$ cat src/rtl/scan_chk_pkg.sv
// Shared types and helpers for the s27 scan unload response checker.
// Contents: FSM state enum, default chain/counter sizes, saturating increment.
package scan_chk_pkg;

   typedef enum logic [1:0] {
      IDLE   = 2'd0,
      SHIFT  = 2'd1,
      REPORT = 2'd2
   } state_e;

   localparam int unsigned DEF_CHAIN_LEN = 3;
   localparam int unsigned DEF_CNT_W     = 16;

   // Increment v unless it already holds the all-ones value of a w-bit counter (w <= 32).
   function automatic logic [31:0] sat_inc(input logic [31:0] v, input int unsigned w);
      logic [31:0] max_v;
      max_v = (w >= 32) ? '1 : ((32'd1 << w) - 32'd1);
      return (v >= max_v) ? v : v + 32'd1;
   endfunction

endpackage

$ cat src/rtl/sat_counter.sv
// Saturating up-counter with synchronous clear (clear has priority over inc).
// Ports: clk, rst_n (async active-low), inc, clear, q (count, W bits).
module sat_counter
   import scan_chk_pkg::*;
#(
   parameter int unsigned W = DEF_CNT_W
) (
   input  logic         clk,
   input  logic         rst_n,
   input  logic         inc,
   input  logic         clear,
   output logic [W-1:0] q
);

   always_ff @(posedge clk or negedge rst_n) begin
      if (!rst_n)     q <= '0;
      else if (clear) q <= '0;
      else if (inc)   q <= W'(sat_inc(32'(q), W));
   end

endmodule

$ cat config.mk
export PLATFORM = asap7
export DESIGN_NAME = sat_counter
export DESIGN_NICKNAME = d
export VERILOG_FILES = /design/src/rtl/scan_chk_pkg.sv /design/src/rtl/sat_counter.sv
export SDC_FILE = /design/constraint.sdc
export NUM_CORES = 1
export LEC_CHECK = 0
export BUFFER_PORTS_ARGS = -buffer_cell BUFx3_ASAP7_75t_R
export CORE_MARGIN = 0.5
export CORE_UTILIZATION = 55
export CORNER = TC
export CTS_CLUSTER_DIAMETER = 50
export DETAILED_ROUTE_END_ITERATION = 7
export GPL_TIMING_DRIVEN = 1
export PLACE_DENSITY_LB_ADDON = 0.05
export SLEW_MARGIN = 20
export SYNTH_ARGS = -nofsm -noshare
export SYNTH_HDL_FRONTEND = slang
export SYNTH_SLANG_ARGS = --single-unit
$ cat constraint.sdc
# times in ps, capacitances in fF
create_clock -name clk -period 620 [get_ports clk]
set_input_delay 62 -clock clk [delete_from_list [all_inputs] [get_ports clk]]
set_output_delay 62 -clock clk [all_outputs]
set_load 10 [all_outputs]
==> metrics.md, run 1 <==
| Metric | Value |
|---|---|
| CORE AREA | `~26 um2` |
| Die height | `between 6 and 7 um` |
| Fin crit period | `around 340 ps` |
| Buf+Inv Stages, Crit Path | `0` |
| Sequential share of the synthesized area | `40.51%` |
| Critical path startpoint category | `flop` |
| Clock transition at path regs | `29 ps` |
| Die span in x | `around 6.2 um` |
| Setup TNS | `0 ps` |
| Maximum vdd drop | `~1.4 mV` |
| Max incr delay on CP | `approximately 90 ps` |
| Worst skew pair latency | `44 ps` |
| Post-CTS sizing | `0` |
| Worst Path Class, Setup | `flop to flop` |
| DRT Pass-1 Iters | `2` |
| Vias in the first global route | `between 1000 and 1500` |
| Row count | `19` |
| Via count | `about 1100` |
| Register with the most flip-flops | `q` |
| Max reg flops | `16` |
| Synthesized area per cell | `between 0.1 and 0.15 um2` |
| Cell taking the most area after synthesis | `DFFASRHQNx1` |
| Hpwl dp | `between 200 and 250 um` |
| Worst EP required | `650 ps` |
| Fmax | `between 2000 and 3000 MHz` |
| Worst-case clock skew | `approximately 3.4 ps` |
| Pleak | `around 13 nW` |
| Synth unique cells | `26` |
| Largest net degree at the start of global routing | `17` |
| Root Buffer | `BUFx2` |
| Global-route wire length before repair | `about 440 um` |
| Setup violations, final | `0` |
| DRT iter0 DRCs | `13` |
| Crit path capture type | `flop` |
| Final Slew Violations | `0` |
| Post-Synthesis Cell Area | `between 10 and 15 um2` |
| Max H-tree Level | `1` |
| Worst path top cell family by delay | `simple AND/OR/NAND/NOR gates` |
| Antenna Cells | `0` |
| Switching share of power | `33.17%` |
| Initial Util | `56.90%` |
| Final nets | `~140` |
| Share of layout cells above drive strength 1 | `29.41%` |
| Class of the worst hold path | `input pin to async pin` |
| Max_cap viols | `0` |
| Critical path arrival | `approximately 370 ps` |
| Rel. slew slack | `between 50% and 60%` |
| Filler cells | `162` |
| Clock Path Buffers | `2` |
| Setup Buffers After CTS | `0` |
| Sequential share of power | `39.9%` |
| Synth top area share | `between 40 and 50%` |
| Mapped Cells | `103` |
| #FFs+latches synth | `16` |
| RePlAce Congestion | `slightly below 0.5` |
| TritonCTS buffer count | `3` |
| Clock group share of total power | `between 40% and 50%` |
| I/O pins | `20` |
| Drt total wl | `~260 um` |
| CTS tree | `built` |
| ANT nets after route | `0` |
| Die area | `~39 um2` |
| Synth area leaders | `DFFASRHQNx1 41%, NAND3x2 5.8%, INVx1 5.3%` |
| Largest regs | `q x16` |
| Comb pwr share | `14.3%` |
| Post-CTS Hold Buffers | `0` |
| Gr ovfl total | `0` |
| CP cell instances | `OR5x1 -> OR4x1 -> NAND3x2 -> AND3x2` |
| Pwr dens | `~2400 nW/um2` |
| Power Total | `0.00004386 W` |
| Net Sw Power | `roughly 0.000015 W` |
| WL M2 | `roughly 96 um` |
| Residual DRC count | `0` |
| Internal power | `around 0.000029 W` |
| Area grow syn2layout | `22.10%` |
| Worst-margin pin slew | `roughly 140 ps` |
| IO Port Bufs | `19` |
| M4 wire len | `between 15 and 20 um` |
| GRT Util Overall | `under 10%` |
| Vias per std cell | `6.063` |
| M3 WL | `~140 um` |
| Async S/R FF share, synth | `between 90% and 100%` |
| Reg2reg setup slack | `around 280 ps` |
| RSZ-0062 raised after global routing | `false` |
| Prevailing post-synth register cell | `DFFASRHQNx1` |
| CP max-delay cell | `OR4x1` |
| Status | `complete, no violations` |
| CTS Sinks | `16` |
| Final Hold Viols | `0` |
| CP Max Fanout | `12` |
| Avg WL per Cell | `roughly 1.5 um` |
| Syn. warnings | `1` |
| Period Utilization, post-route | `a little over half` |
## worst paths after layout
path                       startpoint     to  cells after the start
hold / removal                  rst_n   q[0]                      1
min in group clk                clear  q[13]                      2
setup / recovery                 q[7]   q[1]                      4
max in group asynchronous       rst_n  q[14]                      1
hold reg to reg                  q[2]   q[2]                      1
setup reg to reg                 q[7]   q[1]                      4
## worst reg2reg max path, stage by stage (launching register included)
cell and delay, ps:
DFFASRHQNx1 89, OR5x1 62, OR4x1 92, NAND3x2 47
AND3x2 34
## cell usage after synthesis (2+ instances only)
| library cell | count |
|---|---|
| OR4x1 | 7 |
| AND3x2 | 3 |
| NOR2x1 | 4 |
| DFFASRHQNx1 | 16 |
| NAND3x2 | 3 |
| AO31x2 | 3 |
| BUFx6f | 2 |
| AO21x1 | 8 |
| AND4x1 | 3 |
| OR5x1 | 2 |
| INVx1 | 18 |
| AND2x2 | 3 |
| AOI21x1 | 3 |
| OAI21x1 | 2 |
| NOR3x1 | 3 |
| BUFx2 | 3 |
| OR3x1 | 4 |
| OA211x2 | 2 |
| AOI211x1 | 2 |
| AND3x1 | 5 |
| OR2x2 | 2 |
## cell type report
| class | count | area (um2) | share of cell area [%] |
|---|---|---|---|
| clock buffers | 4 | 0.3937 | 2.153 |
| inverters | 18 | 0.7873 | 4.306 |
| multi-input cells | 63 | 7.567 | 41.39 |
| flip-flops and latches | 16 | 6.065 | 33.17 |
| well taps | 38 | 1.108 | 6.061 |
| tie cells | 16 | 0.6998 | 3.828 |
| repair buffers | 19 | 1.662 | 9.091 |
## metrics by stage
stage	util, %	std cells	setup WS, ps	hold WS, ps	area (um2)
after floorplan	-	118	338.8	40.84	15.63
final	69.47	174	281.9	11.26	18.28
after CTS	69.47	174	283.8	11.85	18.28
after global placement	67.98	170	288.0	65.16	17.89
after global routing	69.47	174	275.6	10.54	18.28
after detailed placement	67.98	170	284.9	65.18	17.89
## routing by layer
metal / part of all wire, % / up-vias / global-route usage, %
M4: 6.5 / 15 / 1.626
M5: 2.7 / 0 / 3.222
M3: 54 / 57 / 19.63
M6: 0 / 0 / 0
M7: 0 / - / 0
M2: 37 / 573 / 21.18
M1: - / 410 / -
## cells in the final DEF (no fill, tap or decap)
master and n:
BUFx3 19, INVx1 18, DFFASRHQNx1 16, TIEHIx1 16
AO21x1 8, OR4x1 7, AND3x1 5, OR3x1 4
NOR2x1 4, AND4x1 3, NAND3x2 3, AND3x2 3
AOI21x1 3, AND2x2 3, NOR3x1 3, AO31x2 3
BUFx2 3, OR5x1 2, AOI211x1 2, OR2x2 2
OAI21x1 2, OA211x2 2, NAND2x1 1, AOI221x1 1
AND5x1 1, OA21x2 1, BUFx8 1
## power by group through the flow
stage                     Sequential [W]  Combinational [W]  Clock [W]
after global placement         0.0000181         0.00000622          0
after detailed placement       0.0000181         0.00000623          0
after CTS                      0.0000175         0.00000625  0.0000201
after floorplan                0.0000180         0.00000475          0
after global routing           0.0000175         0.00000657  0.0000210
final                          0.0000175         0.00000625  0.0000201
## cell families after synthesis
group,Yosys count,synth area share [%]
simple gates,41,31.35
buf+inv,23,8.666
compound gates,22,19.18
flops,16,40.51
other cells,1,0.2921
Note: power is estimated with default switching activity, not from simulation.
==> run 2, diff against run 1 <==
--- a/config.mk
+++ b/config.mk
@@ -5,6 +5,7 @@
 export SDC_FILE = /design/constraint.sdc
 export NUM_CORES = 1
 export LEC_CHECK = 0
+export ABC_AREA = 1
 export BUFFER_PORTS_ARGS = -buffer_cell BUFx3_ASAP7_75t_R
 export CORE_MARGIN = 0.5
 export CORE_UTILIZATION = 55
==> constraint.sdc (replaced) <==
# times in ps, capacitances in fF
create_clock -name clk -period 325 [get_ports clk]
set_input_delay 32.5 -clock clk [delete_from_list [all_inputs] [get_ports clk]]
set_output_delay 32.5 -clock clk [all_outputs]
set_load 10 [all_outputs]
==> run 2 against run 1 <==
  * Via count grew 25%
  * Global-route usage down 0.14 points
  * Clock power rose by 97%
  * Die area is 21% higher
  * Largest cell class unchanged
  * Largest power group unchanged
==> metrics.md, run 2 <==
| Metric | Value |
|---|---|
| Top-count cell post-synth | `NAND2x1` |
| IO Port Bufs | `19 (unchanged)` |
| WL M2 | `127 um (+32%)` |
| Share of layout cells above drive strength 1 | `26.56% (-2.8 points)` |
| Post-route cell area | `23.30 um2 (+27%)` |
| Vias per std cell | `5.624 (-7.2%)` |
| Commonest cells in the netlist | `26 x NAND2x1, 24 x NOR2x1, 20 x INVx1` |
| Die area | `46.88 um2 (+21%)` |
| Maximum vdd drop | `2.728 mV (+95%)` |
| Area grow syn2layout | `23.88%` |
| Setup TNS | `0 ps (unchanged)` |
| Period Utilization, post-route | `88.40% (+34 points)` |
| Worst Path Class, Setup | `flop to flop` |
| Sequential Area | `6.065 um2 (unchanged)` |
| Cell taking the most area after synthesis | `DFFASRHQNx1` |
| Max Used Layer | `M5` |
| Critical path arrival | `314 ps (-55 ps)` |
| Root Buffer | `BUFx2` |
| Mapped Cells | `147 (+43%)` |
| Rel. slew slack | `70.15% (+15 points)` |
| Crit path capture type | `flop` |
| Pwr dens | `4397 nW/um2 (+83%)` |
| Post-Synthesis Cell Area | `18.81 um2 (+26%)` |
| Final Slew Violations | `0 (unchanged)` |
| #FFs+latches synth | `16 (unchanged)` |
| Filler cells | `180 (+11%)` |
| Fmax | `3481 MHz (+18%)` |
| Worst-case clock skew | `3.228 ps (-0.1273 ps)` |
| Class of the worst hold path | `input pin to flop` |
| Die span in x | `6.847 um (+10%)` |
| Max incr delay on CP | `82 ps (-10 ps)` |
| Row count | `21 (+2)` |
| TritonCTS buffer count | `3 (unchanged)` |
| Initial Util | `57.41% (+0.51 points)` |
| RSZ-0062 raised after global routing | `false` |
| Synth top area share | `32.25% (-8.3 points)` |
| CP Max Fanout | `6 (-6)` |
| Final nets | `197 (+40%)` |
| DRT iter0 DRCs | `2 (-11)` |
| Pleak | `17.64 nW (+33%)` |
| Drt total wl | `328 um (+25%)` |
| CORE AREA | `32.76 um2 (+24%)` |
| Setup violations, final | `0 (unchanged)` |
| RePlAce Congestion | `0.4889 (-0.99%)` |
| Hpwl dp | `261.8 um (+29%)` |
| Residual DRC count | `0 (unchanged)` |
| Prevailing post-synth register cell | `DFFASRHQNx1` |
| Synth area leaders | `DFFASRHQNx1 32%, NAND2x1 12%, NOR2x1 11%` |
| Global-route wire length before repair | `567 um (+28%)` |
| Most frequent cells in the layout | `27 x BUFx3, 26 x NAND2x1, 24 x NOR2x1` |
| DRT Pass-1 Iters | `2 (unchanged)` |
| Fin crit period | `287.3 ps (-50.80 ps)` |
| Commonest non-fill, non-tap cell in the layout | `BUFx3` |
| Sequential share of the synthesized area | `32.25% (-8.3 points)` |
| Vias in the first global route | `1298 (+26%)` |
| Final Hold Viols | `0 (unchanged)` |
| Largest net degree at the start of global routing | `17 (unchanged)` |
| CP max-delay cell | `DFFASRHQNx1` |
| Max H-tree Level | `1 (unchanged)` |
| Syn. warnings | `1 (unchanged)` |
| Multi-input gate area | `11.43 um2 (+51%)` |
| Worst-margin pin slew | `95.53 ps (-47.72 ps)` |
| Via count | `1316 (+25%)` |
| M3 WL | `168 um (+19%)` |
| Critical path startpoint category | `flop` |
| CTS Sinks | `16 (unchanged)` |
| Async S/R FF share, synth | `100.0% (unchanged)` |
| Max_cap viols | `0 (unchanged)` |
| Avg WL per Cell | `1.402 um (-6.9%)` |
| Crit-path most repeated cell | `NAND2x1` |
| Register with the most flip-flops | `q` |
| Max reg flops | `16 (unchanged)` |
| Setup Buffers After CTS | `0 (unchanged)` |
| Dpl cell area | `22.76 um2 (+27%)` |
| I/O pins | `20 (unchanged)` |
| Clock Path Buffers | `2 (unchanged)` |
| ANT nets after route | `0 (unchanged)` |
| Die height | `6.847 um (+10%)` |
| GRT Util Overall | `9.184% (-0.14 points)` |
| Gr ovfl total | `0 (unchanged)` |
| Worst skew pair latency | `45 ps (about the same)` |
| Status | `complete, no violations` |
| Synth unique cells | `20 (-23%)` |
| CP cell instances | `NOR2x2 -> BUFx3 -> NAND2x1 -> NOR2x1 -> NAND2x1 -> NAND3x1 -> AOI21x1` |
| Antenna Cells | `0 (unchanged)` |
| CTS tree | `built` |
| Synthesized area per cell | `0.1279 um2 (-12%)` |
| Largest regs | `q x16` |
| Worst EP required | `352 ps (-299 ps)` |
| Clock transition at path regs | `30 ps (about the same)` |
| M4 wire len | `24 um (+41%)` |
==> run 2: stage by stage <==
step | hold WS [ps] | cells | total power (W) | util, % | worst slack [ps]
5_1_grt | 10.12 | 234 | 0.0001056 | 71.12 | 27.17
6_report | 10.18 | 234 | 0.0001025 | 71.12 | 37.70
3_3_place_gp | 36.19 | 228 | 0.00006342 | 69.47 | 39.35
3_5_place_dp | 36.58 | 228 | 0.00006369 | 69.47 | 35.66
2_1_floorplan | 11.34 | 162 | 0.00005791 | - | 31.27
4_1_cts | 10.33 | 234 | 0.0001032 | 71.12 | 36.26
==> run 2: worst max-delay path, delay by kind of cell, from the launching register on <==
| family | cells | cell delay, ps |
|---|---|---|
| and+or+nand+nor | 5 | 143 |
| DFF | 1 | 82 |
| buffers and inverters | 1 | 29 |
| AOI/OAI and AO/OA | 1 | 13 |
==> run 2: layout make-up <==
cell class / instances / area share [%]
tap: 42 / 5.257
inverter: 21 / 4.193
multi-input combinational: 106 / 49.06
clock buffer: 4 / 1.690
tie: 16 / 3.004
timing repair buffer: 29 / 10.76
sequential: 16 / 26.03
==> run 2: repair_timing <==
item | CTS | global route
endpoints found under the hold margin | 16 | 0
hold buffers | 2 | 0
resized for setup | 0 | 0
==> run 2: logic make-up after synthesis <==
family                    Yosys count  synth area share, %
and+or+nand+nor                    75                40.78
AOI/OAI and AO/OA                  26                15.74
buffers and inverters              24                6.744
DFF                                16                32.25
xor gates and xnor gates            5                4.264
other                               1               0.2326
==> run 2: routing by layer <==
layer | up-vias | track usage [%]
M1 | 529 | -
M2 | 694 | 20.80
M3 | 78 | 19.31
M4 | 15 | 2.342
M5 | 0 | 2.361
M6 | 0 | 0
M7 | - | 0
==> run 2: where the power goes <==
part	internal [W]	switching (W)	total (W)
Sequential	0.0000354	0.00000236	0.0000377
Combinational	0.00000754	0.0000176	0.0000252
Clock	0.0000198	0.0000198	0.0000396
==> run 2: path summary, 6_finish.rpt <==
check,from,endpoint,slack [ps],depth (start not counted)
max in group asynchronous,rst_n,q[15],284,3
hold / removal,clear,q[10],10,2
min in group asynchronous,rst_n,q[1],19,3
setup / recovery,q[0],q[14],38,7
hold reg to reg,q[1],q[1],70,1
setup reg to reg,q[0],q[14],38,7
==> run 3, diff against run 2 <==
--- a/config.mk
+++ b/config.mk
@@ -10,6 +10,7 @@
 export CORE_MARGIN = 0.5
 export CORE_UTILIZATION = 55
 export CORNER = TC
+export CTS_BUF_LIST = BUFx8_ASAP7_75t_R
 export CTS_CLUSTER_DIAMETER = 50
 export DETAILED_ROUTE_END_ITERATION = 7
 export GPL_TIMING_DRIVEN = 1
==> run 3 against run 2 <==
  * Total power increased by 23%
  * Setup slack better by 1.5 ps
  * Maximum frequency is 0.54% higher
  * Final cell count shrank 0.43%
  * Via count down 0.76%
  * Sequential power increased by 1%
  * Critical path type unchanged
  * Clock skew is 1.6 ps lower
  * Non-clock buffer count is 1 lower
  * Highest routed layer unchanged
  * Core utilization rose by 0.71 points
==> metrics.md, run 3 (same netlist as run 2, synthesis figures left out) <==
| Metric | Value |
|---|---|
| Most frequent cells in the layout | `27 x BUFx3, 26 x NAND2x1, 24 x NOR2x1` |
| CP max-delay cell | `DFFASRHQNx1` |
| Setup TNS | `0 ps (unchanged)` |
| Setup violations, final | `0 (unchanged)` |
| Avg WL per Cell | `1.433 um (+2.3%)` |
| IO Port Bufs | `19 (unchanged)` |
| Dpl cells | `228 (unchanged)` |
| Final nets | `196 (-0.51%)` |
| Worst-margin pin slew | `95.92 ps (+0.3981 ps)` |
| CP Max Fanout | `6 (unchanged)` |
| CP cell instances | `NOR2x2 -> BUFx3 -> NAND2x1 -> NOR2x1 -> NAND2x1 -> NAND3x1 -> AOI21x1` |
| Initial Util | `57.41% (unchanged)` |
| Vias in the first global route | `1326 (+2.2%)` |
| Rel. slew slack | `70.02% (-0.12 points)` |
| Dpl cell area | `22.76 um2 (unchanged)` |
| Worst path top cell family by delay | `simple AND/OR/NAND/NOR gates` |
| Die area | `46.88 um2 (unchanged)` |
| Class of the worst hold path | `input pin to async pin` |
| Max Used Layer | `M5` |
| M3 WL | `175 um (+4.2%)` |
| Antenna Cells | `0 (unchanged)` |
| Critical path startpoint category | `flop` |
| I/O pins | `20 (unchanged)` |
| RSZ-0062 raised after global routing | `false` |
| GRT Util Overall | `9.431% (+0.25 points)` |
| DRT Pass-1 Iters | `2 (unchanged)` |
| Largest regs | `q x16` |
| Max incr delay on CP | `78 ps (-4 ps)` |
| Critical path arrival | `311 ps (-3 ps)` |
| Drt total wl | `334 um (+1.8%)` |
| Pleak | `18.09 nW (+2.5%)` |
| Die span in x | `6.847 um (unchanged)` |
| Worst-case clock skew | `1.594 ps (-1.633 ps)` |
| Reg2Reg Capture Point | `q[14]` |
| Cells on worst reg2reg path | `7 (unchanged)` |
| Post-CTS sizing | `0 (unchanged)` |
| Max_cap viols | `0 (unchanged)` |
| Maximum vdd drop | `3.851 mV (+41%)` |
| Status | `complete, no violations` |
| Setup Buffers After CTS | `0 (unchanged)` |
| CTS tree | `built` |
| Clock transition at path regs | `14 ps (-16 ps)` |
| Gr ovfl total | `0 (unchanged)` |
| Final Slew Violations | `0 (unchanged)` |
| Area grow syn2layout | `25.12%` |
| Row count | `21 (unchanged)` |
| Hpwl dp | `261.8 um (unchanged)` |
| TritonCTS buffer count | `3 (unchanged)` |
| Global-route wire length before repair | `581 um (+2.5%)` |
| Commonest non-fill, non-tap cell in the layout | `BUFx3` |
| Reg2reg start | `q[0]` |
| Fmax | `3499 MHz (+0.54%)` |
| Crit-path most repeated cell | `NAND2x1` |
| Period Utilization, post-route | `87.93% (-0.47 points)` |
| Post-CTS Hold Buffers | `1 (-1)` |
| Worst EP required | `350 ps (-2 ps)` |
| Pwr dens | `5335 nW/um2 (+21%)` |
| Max reg flops | `16 (unchanged)` |
| Root Buffer | `BUFx8` |
| Worst Path Class, Setup | `flop to flop` |
| DRT iter0 DRCs | `6 (+4)` |
| Residual DRC count | `0 (unchanged)` |
| Fin crit period | `285.8 ps (-1.541 ps)` |
| CORE AREA | `32.76 um2 (unchanged)` |
| Worst skew pair latency | `44 ps (about the same)` |
| Max H-tree Level | `1 (unchanged)` |
| Vias per std cell | `5.605 (-0.33%)` |
| Die height | `6.847 um (unchanged)` |
| Post-Layout Cell Count | `233 (-0.43%)` |
| Largest net degree at the start of global routing | `17 (unchanged)` |
| Post-route cell area | `23.53 um2 (+1.0%)` |
| Share of layout cells above drive strength 1 | `26.18% (-0.38 points)` |
| WL M2 | `129 um (+1.6%)` |
| Hold Slack | `3.441 ps (-6.739 ps)` |
| Reg2reg setup slack | `39 ps (+2 ps)` |
| Register with the most flip-flops | `q` |
| ANT nets after route | `0 (unchanged)` |
| M4 wire len | `22 um (-8.3%)` |
| Final Hold Viols | `0 (unchanged)` |
| Crit path capture type | `flop` |
| CTS Sinks | `16 (unchanged)` |
| Buf+Inv Stages, Crit Path | `1 (unchanged)` |
| Clock Path Buffers | `2 (unchanged)` |
| RePlAce Congestion | `0.4889 (unchanged)` |
| Via count | `1306 (-0.76%)` |
## run 3: cell types whose count changed in the layout (fill, tap and decap cells not counted), sizes merged
cell / delta
BUF: -1
## run 3: stage by stage
step / util [%] / worst slack [ps] / power (W)
global route: 71.83 / 30.96 / 0.0001292
CTS: 71.83 / 40.58 / 0.0001262
finish: 71.83 / 39.24 / 0.0001255
floorplan: - / 31.27 / 0.00005791
global placement: 69.47 / 39.35 / 0.00006342
detailed placement: 69.47 / 35.66 / 0.00006369
## run 3: layout make-up
class,instances,area (um2)
Inverter,21,0.9769
Tie cell,16,0.6998
Sequential cell,16,6.065
Tap cell,42,1.225
Fill cell,176,9.229
Clock buffer,4,0.6998
Multi-Input combinational cell,106,11.43
Timing Repair Buffer,28,2.435
## run 3: worst register-to-register path, delay by kind of cell (launching register included)
kind	cells	stage delay, ps
compound gates	1	13
flops	1	78
buf+inv	1	30
simple gates	5	146
## run 3: how the worst max path moves through the flow
stage / slack, ps / depth (start not counted) / to / startpoint
6_report: 39 / 7 / q[14] / q[0]
3_5_place_dp: 36 / 7 / q[14] / q[0]
3_3_place_gp: 39 / 7 / q[14] / q[1]
2_1_floorplan: 31 / 7 / q[11] / q[1]
4_1_cts: 41 / 7 / q[14] / q[0]
5_1_grt: 31 / 7 / q[14] / q[0]
## run 3: power breakdown
group          total (W)  leakage [nW]  switching (W)  internal, W
sequential     0.0000382          2.32     0.00000239    0.0000358
combinational  0.0000250          14.8      0.0000176   0.00000740
clock          0.0000624         0.955      0.0000208    0.0000416
## run 3: per-layer routing
metal  GRT usage [%]  vias to the layer above
M7                 0                        -
M6                 0                        0
M5             2.361                        0
M4             2.602                       16
M3             20.39                       72
M2             20.56                      691
M1                 -                      527
